File: src/rtl/temporal_equal_n.sv
// temporal_equal_n -- N-input race-logic EQUAL for the pulse-width temporal domain.
//
// A value on each input is the aclk cycle of its first rising edge inside a gamma
// cycle (grst marks the gamma-cycle start). y pulses when every enabled input has
// arrived within TOL cycles of the earliest arrival.
//
// Ports:
//   aclk      in   1     clock, all state on posedge
//   grst      in   1     synchronous active-high reset / gamma-cycle start
//   en_mask   in   N_IN  channel enables, latched while grst=1
//   a         in   N_IN  pulse-width-coded input spikes
//   y         out  1     equality pulse (one cycle after the completing edge)
//   y_time    out  TW    cnt value of the completing arrival, valid with match
//   match     out  1     sticky: equality fired this gamma cycle
//   mismatch  out  1     sticky: spread exceeded TOL or window closed incomplete

// Per-channel edge detector: registers the previous input level and remembers
// whether this channel has already produced its (single) arrival.
module temporal_equal_lane (
    input  logic aclk,
    input  logic grst,
    input  logic a,
    input  logic en,
    input  logic win_open,
    output logic rise,
    output logic arrived
);
    logic a_q;

    // a_q clears on reset, so a level already high after grst counts as an edge.
    assign rise = a & ~a_q & en & ~arrived & win_open;

    always_ff @(posedge aclk) begin
        if (grst) begin
            a_q     <= 1'b0;
            arrived <= 1'b0;
        end else begin
            a_q     <= a;
            arrived <= arrived | rise;
        end
    end
endmodule

module temporal_equal_n #(
    parameter  int N_IN              = 4,
    parameter  int GAMMA_CYCLE_WIDTH = 16,
    parameter  int TOL               = 0,
    localparam int TW = (GAMMA_CYCLE_WIDTH > 1) ? $clog2(GAMMA_CYCLE_WIDTH) : 1
) (
    input  logic            aclk,
    input  logic            grst,
    input  logic [N_IN-1:0] en_mask,
    input  logic [N_IN-1:0] a,
    output logic            y,
    output logic [TW-1:0]   y_time,
    output logic            match,
    output logic            mismatch
);
    localparam logic [TW-1:0] CNT_MAX = TW'(GAMMA_CYCLE_WIDTH - 1);
    // Spread can never exceed CNT_MAX, so clamping keeps the compare in TW bits
    // without changing its outcome.
    localparam logic [TW-1:0] TOL_T =
        TW'((TOL > GAMMA_CYCLE_WIDTH - 1) ? GAMMA_CYCLE_WIDTH - 1 : TOL);

    logic [TW-1:0]   cnt;
    logic [TW-1:0]   first_t;
    logic [N_IN-1:0] mask_q;
    logic [N_IN-1:0] rise;
    logic [N_IN-1:0] arrived;
    logic            closed;
    logic [N_IN-1:0] seen;
    logic [TW-1:0]   ft_eff;
    logic [TW-1:0]   spread;
    logic            complete;
    logic            any_arr;

    for (genvar i = 0; i < N_IN; i++) begin : g_lane
        temporal_equal_lane u_lane (
            .aclk     (aclk),
            .grst     (grst),
            .a        (a[i]),
            .en       (mask_q[i]),
            .win_open (~closed),
            .rise     (rise[i]),
            .arrived  (arrived[i])
        );
    end

    always_comb begin
        closed   = (cnt == CNT_MAX);
        seen     = arrived | rise;
        any_arr  = |seen;
        // On the very first arrival cycle first_t is not loaded yet; use cnt.
        ft_eff   = (arrived == '0) ? cnt : first_t;
        spread   = cnt - ft_eff;
        // An all-zero mask never completes: nothing can arrive.
        complete = (mask_q != '0) && ((seen & mask_q) == mask_q);
    end

    always_ff @(posedge aclk) begin
        if (grst) begin
            cnt      <= '0;
            first_t  <= '0;
            y        <= 1'b0;
            y_time   <= '0;
            match    <= 1'b0;
            mismatch <= 1'b0;
            mask_q   <= en_mask;
        end else begin
            if (!closed)
                cnt <= cnt + 1'b1;
            if (arrived == '0 && rise != '0)
                first_t <= cnt;
            if (!match && !mismatch) begin
                if (complete && spread <= TOL_T) begin
                    match  <= 1'b1;
                    y_time <= cnt;
                    y      <= 1'b1;
                end else if (any_arr && spread > TOL_T) begin
                    mismatch <= 1'b1;
                end else if (closed) begin
                    mismatch <= 1'b1;
                end
            end else if (y && (((a & mask_q) != mask_q) || closed)) begin
                // y only drops here; match stays set, so it cannot re-rise.
                y <= 1'b0;
            end
        end
    end
endmodule

File: config.mk
export PLATFORM = asap7
export DESIGN_NAME = temporal_equal_n
export DESIGN_NICKNAME = d
export VERILOG_FILES = /design/src/rtl/temporal_equal_n.sv
export SDC_FILE = /design/constraint.sdc
export NUM_CORES = 1
export LEC_CHECK = 0
export BUFFER_PORTS_ARGS = -buffer_cell BUFx2_ASAP7_75t_R
export CORE_UTILIZATION = 30
export CORNER = BC
export DETAILED_ROUTE_END_ITERATION = 12
export HOLD_SLACK_MARGIN = 10.0
export SYNTH_ARGS = -nofsm -noshare
export SYNTH_HDL_FRONTEND = slang
export SYNTH_SLANG_ARGS = --single-unit
File: constraint.sdc
# times in ps, capacitances in fF
create_clock -name aclk -period 230 [get_ports aclk]
set_input_delay 0 -clock aclk [delete_from_list [all_inputs] [get_ports aclk]]
set_output_delay 0 -clock aclk [all_outputs]
set_load 0.5 [all_outputs]
File: asap7_excerpts/config.mk
# Some lines of asap7/config.mk
# The design's config.mk overrides what is set with ?=.
export DONT_USE_CELLS          = *x1p*_ASAP7* *xp*_ASAP7*
export DONT_USE_CELLS          += SDF* ICG*
export MIN_ROUTING_LAYER       ?= M2
export MIN_CLK_ROUTING_LAYER   ?= M4
export MAX_ROUTING_LAYER       ?= M7
File: asap7_excerpts/tech.lef
# Some lines of asap7/lef/asap7_tech_1x_201209.lef
LAYER M1
  TYPE ROUTING ;
  DIRECTION VERTICAL ;
  PITCH 0.036 ;
  WIDTH 0.018 ;
END M1
LAYER M2
  TYPE ROUTING ;
  DIRECTION HORIZONTAL ;
  WIDTH 0.018 ;
  PITCH 0.045 0.036 ;
END M2
LAYER M3
  TYPE ROUTING ;
  DIRECTION VERTICAL ;
  PITCH 0.036 ;
  WIDTH 0.018 ;
END M3
LAYER M4
  TYPE ROUTING ;
  DIRECTION HORIZONTAL ;
  PITCH 0.048 ;
  WIDTH 0.024 ;
END M4
LAYER M5
  TYPE ROUTING ;
  DIRECTION VERTICAL ;
  PITCH 0.048 ;
  WIDTH 0.024 ;
END M5
LAYER M6
  TYPE ROUTING ;
  DIRECTION HORIZONTAL ;
  PITCH 0.064 ;
  WIDTH 0.032 ;
END M6
LAYER M7
  TYPE ROUTING ;
  DIRECTION VERTICAL ;
  PITCH 0.064 ;
  WIDTH 0.032 ;
  TYPE ROUTING ;
  DIRECTION VERTICAL ;
END M7
# Some lines of asap7/lef/asap7sc7p5t_28_R_1x_220121a.lef
SITE asap7sc7p5t
  CLASS CORE ;
  SIZE 0.054 BY 0.270 ;
END asap7sc7p5t
File: asap7_excerpts/setRC.tcl
# Some lines of asap7/setRC.tcl
# Resistance in kohm and capacitance in fF, per um of wire. Final timing uses extracted values instead.
set_layer_rc -layer M2 -resistance 4.62311E-02 -capacitance 1.84542E-01
set_layer_rc -layer M3 -resistance 3.63251E-02 -capacitance 1.53955E-01
set_layer_rc -layer M4 -resistance 2.03083E-02 -capacitance 1.89434E-01
set_layer_rc -layer M5 -resistance 1.93005E-02 -capacitance 1.71593E-01
set_layer_rc -layer M6 -resistance 1.18619E-02 -capacitance 1.76146E-01
set_layer_rc -layer M7 -resistance 1.25311E-02 -capacitance 1.47030E-01
set_wire_rc -signal -resistance 3.23151E-02 -capacitance 1.73323E-01
set_wire_rc -clock -resistance 5.13971E-02 -capacitance 1.44549E-01
File: asap7_excerpts/cells.lib
/* An excerpt, not the whole library; the values are those that the flow read. It holds, for a
   selection of cell families, the type with the most instances after synthesis. It also covers part
   of the worst setup path after synthesis. Some of that path's arcs have their delay table, with
   only the index points near the path's slews and loads. Further tables are examples, with their
   first few index points only. All files have the units and conditions of the first. Other cells,
   attributes and tables are omitted. */
/* asap7/lib/NLDM/asap7sc7p5t_AO_RVT_FF_nldm_211120.lib.gz */
library (asap7sc7p5t_AO_RVT_FF_nldm_211120) {
  delay_model : table_lookup;
  capacitive_load_unit (1,ff);
  leakage_power_unit : "1pW";
  time_unit : "1ps";
  voltage_unit : "1V";
  input_threshold_pct_fall : 50;
  input_threshold_pct_rise : 50;
  nom_temperature : 0;
  nom_voltage : 0.77;
  output_threshold_pct_fall : 50;
  output_threshold_pct_rise : 50;
  slew_lower_threshold_pct_fall : 10;
  slew_lower_threshold_pct_rise : 10;
  slew_upper_threshold_pct_fall : 90;
  slew_upper_threshold_pct_rise : 90;
  operating_conditions (PVT_0P77V_0C) {
    process : 1;
    temperature : 0;
    voltage : 0.77;
  }
  lu_table_template (delay_template_7x7_x1) {
    variable_1 : input_net_transition;
    variable_2 : total_output_net_capacitance;
  }
  cell (AO21x2_ASAP7_75t_R) {
    area : 0.10206;
    pin (Y) {
      direction : output;
      function : "(A1 * A2) + (B)";
      max_capacitance : 92.16;
      timing () {
        related_pin : "A1";
        timing_sense : positive_unate;
        timing_type : combinational;
        cell_rise (delay_template_7x7_x1) {
          index_1 ("20, 40");
          index_2 ("1.44, 2.88, 5.76");
          values ( \
            "17.6515, 20.1772, 24.5338", \
            "20.2086, 22.7785, 27.224" \
          );
        }
      }
    }
    pin (A1) {
      direction : input;
      capacitance : 0.619635;
    }
    pin (A2) {
      direction : input;
      capacitance : 0.635558;
    }
    pin (B) {
      direction : input;
      capacitance : 0.635811;
    }
  }
}
/* asap7/lib/NLDM/asap7sc7p5t_INVBUF_RVT_FF_nldm_220122.lib.gz */
library (asap7sc7p5t_INVBUF_RVT_FF_nldm_211120) {
  cell (INVx1_ASAP7_75t_R) {
    area : 0.04374;
    leakage_power () {
      value : 32.6162;
    }
    pin (Y) {
      direction : output;
      function : "!A";
      max_capacitance : 46.08;
    }
    pin (A) {
      direction : input;
      capacitance : 0.683716;
    }
  }
}
/* asap7/lib/NLDM/asap7sc7p5t_SIMPLE_RVT_FF_nldm_211120.lib.gz */
library (asap7sc7p5t_SIMPLE_RVT_FF_nldm_250407) {
  lu_table_template (delay_template_7x7) {
    variable_1 : input_net_transition;
    variable_2 : total_output_net_capacitance;
  }
  cell (AND5x1_ASAP7_75t_R) {
    area : 0.11664;
    pin (Y) {
      direction : output;
      function : "(A * B * C * D * E)";
      max_capacitance : 368.64;
      timing () {
        related_pin : "E";
        timing_sense : positive_unate;
        timing_type : combinational;
        cell_fall (delay_template_7x7) {
          index_1 ("20, 40");
          index_2 ("5.76, 11.52");
          values ( \
            "34.0795, 47.5632", \
            "39.9215, 53.4149" \
          );
        }
      }
    }
    pin (A) {
      direction : input;
      capacitance : 0.565781;
    }
    pin (B) {
      direction : input;
      capacitance : 0.521039;
    }
    pin (C) {
      direction : input;
      capacitance : 0.519626;
    }
    pin (D) {
      direction : input;
      capacitance : 0.519304;
    }
    pin (E) {
      direction : input;
      capacitance : 0.560405;
    }
  }
  cell (NOR2x1_ASAP7_75t_R) {
    area : 0.08748;
    cell_leakage_power : 45.8729;
    leakage_power () {
      value : 45.8729;
    }
    pin (Y) {
      direction : output;
      function : "(!A * !B)";
      max_capacitance : 46.08;
    }
    pin (A) {
      direction : input;
      capacitance : 1.08944;
    }
    pin (B) {
      direction : input;
      capacitance : 1.10419;
    }
  }
  cell (OR4x2_ASAP7_75t_R) {
    area : 0.11664;
    pin (Y) {
      direction : output;
      function : "(A) + (B) + (C) + (D)";
      max_capacitance : 92.16;
      timing () {
        related_pin : "A";
        timing_sense : positive_unate;
        timing_type : combinational;
        cell_fall (delay_template_7x7) {
          index_1 ("5, 10, 20");
          index_2 ("1.44, 2.88, 5.76");
          values ( \
            "27.9119, 31.1941, 36.4404", \
            "28.9466, 32.2239, 37.4677", \
            "31.5545, 34.8224, 40.0703" \
          );
        }
      }
    }
    pin (A) {
      direction : input;
      capacitance : 0.656953;
    }
    pin (B) {
      direction : input;
      capacitance : 0.61397;
    }
    pin (C) {
      direction : input;
      capacitance : 0.611683;
    }
    pin (D) {
      direction : input;
      capacitance : 0.629715;
    }
  }
}
/* asap7/lib/NLDM/asap7sc7p5t_SEQ_RVT_FF_nldm_220123.lib */
library (asap7sc7p5t_SEQ_RVT_FF_nldm_220123) {
  lu_table_template (delay_template_7x7) {
    variable_1 : input_net_transition;
    variable_2 : total_output_net_capacitance;
  }
  power_lut_template (passive_power_template_7x1) {
    variable_1 : input_transition_time;
  }
  cell (DFFHQNx1_ASAP7_75t_R) {
    area : 0.2916;
    leakage_power () {
      value : 150.698;
    }
    pin (QN) {
      direction : output;
      function : "IQN";
      max_capacitance : 46.08;
      timing () {
        related_pin : "CLK";
        timing_sense : non_unate;
        timing_type : rising_edge;
        cell_fall (delay_template_7x7) {
          index_1 ("5, 10");
          index_2 ("2.88, 5.76, 11.52");
          values ( \
            "41.5655, 50.4255, 65.2031", \
            "43.095, 51.954, 66.7169" \
          );
        }
      }
    }
    pin (CLK) {
      direction : input;
      capacitance : 0.52201;
      internal_power () {
        when : "(!D * !QN)";
        fall_power (passive_power_template_7x1) {
          index_1 ("5, 10");
          values ( \
            "0.729938, 0.724046" \
          );
        }
      }
    }
    pin (D) {
      direction : input;
      capacitance : 0.62135;
    }
    ff (IQN,IQNN) {
      clocked_on : "CLK";
      next_state : "!D";
    }
  }
}
### Cells and area after synthesis, for the excerpt's cell types

Cells by type
* DFFHQNx1: number 27, total area 7.873 um2
* INVx1: number 19, total area 0.831 um2
* NOR2x1: number 13, total area 1.137 um2
* AO21x2: number 4, total area 0.408 um2
* OR4x2: number 2, total area 0.233 um2
* AND5x1: number 1, total area 0.117 um2
* types not in the excerpt (22): number 74, total area 7.975 um2
* total: number 140, total area 18.575 um2

### Slew, load and delay along the worst setup path after synthesis

No wires, ideal clock.

* path type: reg-to-reg
* launch clock arrival: 0.0 ps

Arc by arc
* DFFHQNx1: timing arc CLK to QN, transitions rise to fall, slew at the input 0.0 ps, load capacitance 5.18 fF, arc delay 47.1 ps, arrival at the output 47.1 ps
* OR4x2: timing arc C to Y, transitions fall to fall, slew at the input 35.5 ps, load capacitance 5.19 fF, arc delay 43.9 ps, arrival at the output 91.0 ps
* AND5x1: timing arc E to Y, transitions fall to fall, slew at the input 22.0 ps, load capacitance 1.30 fF, arc delay 24.2 ps, arrival at the output 115.2 ps
* OR4x2: timing arc A to Y, transitions fall to fall, slew at the input 9.7 ps, load capacitance 3.52 fF, arc delay 33.3 ps, arrival at the output 148.6 ps
* NAND2x1: timing arc B to Y, transitions fall to rise, slew at the input 17.6 ps, load capacitance 2.48 fF, arc delay 15.2 ps, arrival at the output 163.8 ps
* AO21x2: timing arc A1 to Y, transitions rise to rise, slew at the input 21.1 ps, load capacitance 0.62 fF, arc delay 16.3 ps, arrival at the output 180.1 ps

* data arrival time: 180.1 ps
* required time: 215.0 ps
* slack: 34.8 ps

==> results.md <==
- Run status: finished, final reports clean
- Die Ht: approximately 10 microns
- Max-slew headroom: between 70 and 80%
- Yosys warning count: 1
- Min-delay src: a[1]
- Crit-path cells: OR4x2 -> AND5x1 -> OR4x2 -> NAND2x1 -> AO21x2
- Final net count: 197
- Reg2reg path depth: 5
- Fin Clk Skew: 3.49 ps
- Post-Layout Cell Count: between 200 and 250
- Longest Clk Path Bufs: 2
- Synthesized area: 18.6 sq um
- DRC: 0
- Hold Slack: just under 10 ps
- First-pass GRT wire length: between 500 and 600 microns
- Main synth FF type: DFFHQNx1
- HP Class: input port to register
- N_diodes: 0
- Clk root buf: BUFx2
- CP peak stage delay: 43 ps
- Tmin final: between 150 and 200 ps
- Synth cell types: 28
- Drt first-iter violations: 12
- Hold Path Depth: 5
- GPL Wtd Cong: slightly below 0.5
- Via density: approximately 5.6
- Port Buffers: 16
- Setup TNS: 0 ps
- RSZ-0062 raised after global routing: no
- Htree depth: 1
- FF-to-FF End: first_t[0]$_SDFFE_PP0P_
- Crit path max fanout: 8
- Post-Route WL: about 350 microns
- Skew-Pair Late Insertion Delay: around 38 ps
- Post-CTS Setup Inserts: 0
- Max_cap viols: 0
- Delay-heaviest family, CP: simple AND/OR/NAND/NOR gates
- Ports: 17
- Share of layout cells above drive strength 1: 50.5%
- CP max stage cell: DFFHQNx1
- Nature of the critical path endpoint: register
- Crit-path most repeated cell: OR4x2
- Initial Utilization: a little under a third
- Required @ worst endpoint: 260 ps
- Post-Place Cells: 209
- TritonCTS buffer count: 3
- Final hold vios: 0
- Die area: 97.4 sq um
- Leak: about 14 nW
- CTS tree: built
- Pins Over Slew Limit: 0
- Worst-Margin Slew: 75.5 ps
- Worst Hold Path EP: g_lane[1].u_lane.a_q$_SDFF_PP0_
- Clock-pin slew on the worst setup and hold paths: 34 ps
- Syn_nets: 150
- Vias in the first global route: ~1400
- # rows: 28
- IR drop worst, VDD: ~0.0028 V
- Sequential cell area: about 7.9 sq um
- Fin crit share: between 80% and 90%
- Post-synthesis sequential area ratio: a little over two fifths
- Clock sink total: 27
- Setup violators final: 0
- Max Freq: approximately 5300 MHz
- All-Layer GR Usage: 4.46%
- Worst R2R Start: cnt[1]$_SDFFE_PP0N_
- Critical path class: register to register
- Fillers: just over 300
- Mean Syn Cell Area: about 0.13 sq um
- Total gr overflow: 0
- Critical path startpoint category: register
- Total power: around 0.39 mW
- Dpl hpwl: between 200 and 250 microns
- Async SR Flop Fraction: 0%
- PwrDens: ~17000 nW/um^2
- Area grow syn2layout: 26.1%
- Multi-input logic area: 9.17 sq um
- CORE AREA: 59.2 sq um
- Critical path arrival: 219 ps
- Horiz. Die Dim: slightly below 10 microns
- Post-Syn Instances: 140
- WP buf/inv: 0
- 1st-pass router iterations: 3
- R2R Setup Slk: 40 ps
- Pin count of the biggest net entering global routing: 20
- Seq cells post-synth: 27
- Via count: between 1000 and 1500
- WL/cell: about 1.4 microns
- Remaining antenna violation count after routing: 0
==> state kept, by name, summed over array words and instances, names as in the netlist <==
| signal | flops |
|---|---|
| y_time | 4 |
| mismatch | 1 |
| mask_q | 4 |
| cnt | 4 |
| g_lane.u_lane.a_q | 4 |
| g_lane.u_lane.arrived | 4 |
| y | 1 |
| match | 1 |
| first_t | 4 |
==> Yosys cell counts (4+ instances only) <==
cell type  number  area share, %
NOR2x1         13            6.1
AND2x2         12            5.7
DFFHQNx1       27             42
OA21x2          5            2.7
AND4x2          4            2.5
BUFx2           4            1.6
AO21x1          9            4.2
INVx1          19            4.5
AO21x2          4            2.2
NAND2x1         4            1.9
AND3x1          5            2.4
AOI21x1         5            3.1
AND4x1          5            2.7
XNOR2x2         4            3.5
==> cells in the final DEF (no fill, tap or decap), drive strengths merged <==
cell,instances
BUF,53
DFFHQN,27
INV,19
NOR2,13
AO21,13
AND2,12
AND4,9
AND3,5
AOI21,5
OA21,5
NAND2,4
XNOR2,4
OR4,3
OA222,2
OA33,2
OA211,2
OA22,2
NAND3,1
OR2,1
AO221,1
OR3,1
AND5,1
AOI211,1
==> tightest hold or removal path: stages <==
cell and delay, ps:
BUFx2 10, BUFx2 13, BUFx2 13, AND2x2 13
BUFx2 12
==> worst max path at each step <==
stage                        start                 endpoint  depth (start not counted)
6_report       cnt[1]$_SDFFE_PP0N_  first_t[0]$_SDFFE_PP0P_                          5
5_1_grt        cnt[1]$_SDFFE_PP0N_  first_t[0]$_SDFFE_PP0P_                          5
4_1_cts        cnt[1]$_SDFFE_PP0N_  first_t[0]$_SDFFE_PP0P_                          5
3_5_place_dp   cnt[3]$_SDFFE_PP0N_  first_t[0]$_SDFFE_PP0P_                          5
3_3_place_gp   cnt[3]$_SDFFE_PP0N_  first_t[3]$_SDFFE_PP0P_                          5
2_1_floorplan  cnt[2]$_SDFFE_PP0N_  first_t[0]$_SDFFE_PP0P_                          5
==> per-layer routing <==
metal  wire length [microns]  up-vias  GRT usage (%)
M7                         0        -              0
M6                         0        0              0
M5                        11        0           1.81
M4                        21       10           1.03
M3                       169       48           9.34
M2                       146      723           9.43
M1                         -      571              -
==> per-stage QoR <==
stage,setup slack (ps),cell area [sq um],utilization [%]
after global routing,34.5,23.4,39.6
after floorplan,34.8,18.6,-
after CTS,40.5,23.4,39.6
final,40.4,23.4,39.6
after detailed placement,41.3,21.0,35.5
after global placement,45.7,21.0,35.5
==> cells by family (layout without fill, tap and decap cells) <==
logic type / after synthesis / in the layout / share of synthesized area (%)
xor gates and xnor gates: 4 / 4 / 3.45
buffers and inverters: 26 / 72 / 8.24
AOI/OAI and AO/OA: 33 / 33 / 20.4
DFF: 27 / 27 / 42.4
and+or+nand+nor: 50 / 50 / 25.5
==> power breakdown <==
group          switching, mW  internal (mW)  total (mW)
registers             0.0106          0.194       0.205
clock network         0.0537         0.0235      0.0771
logic                 0.0499         0.0548       0.105
==> what timing repair did <==
action / CTS / global route
endpoints found under the hold margin: 23 / 0
resized for setup: 0 / 0
endpoints found under the setup margin: 0 / 0
hold buffers: 29 / 0
==> final cells by class <==
type / count / area share [%]
clock buffers: 4 / 1.24
flip-flops and latches: 27 / 33.6
well taps: 56 / 6.97
inverters: 19 / 3.55
repair buffers: 49 / 15.5
multi-input cells: 87 / 39.1
Power figures use the tool's default switching activity.
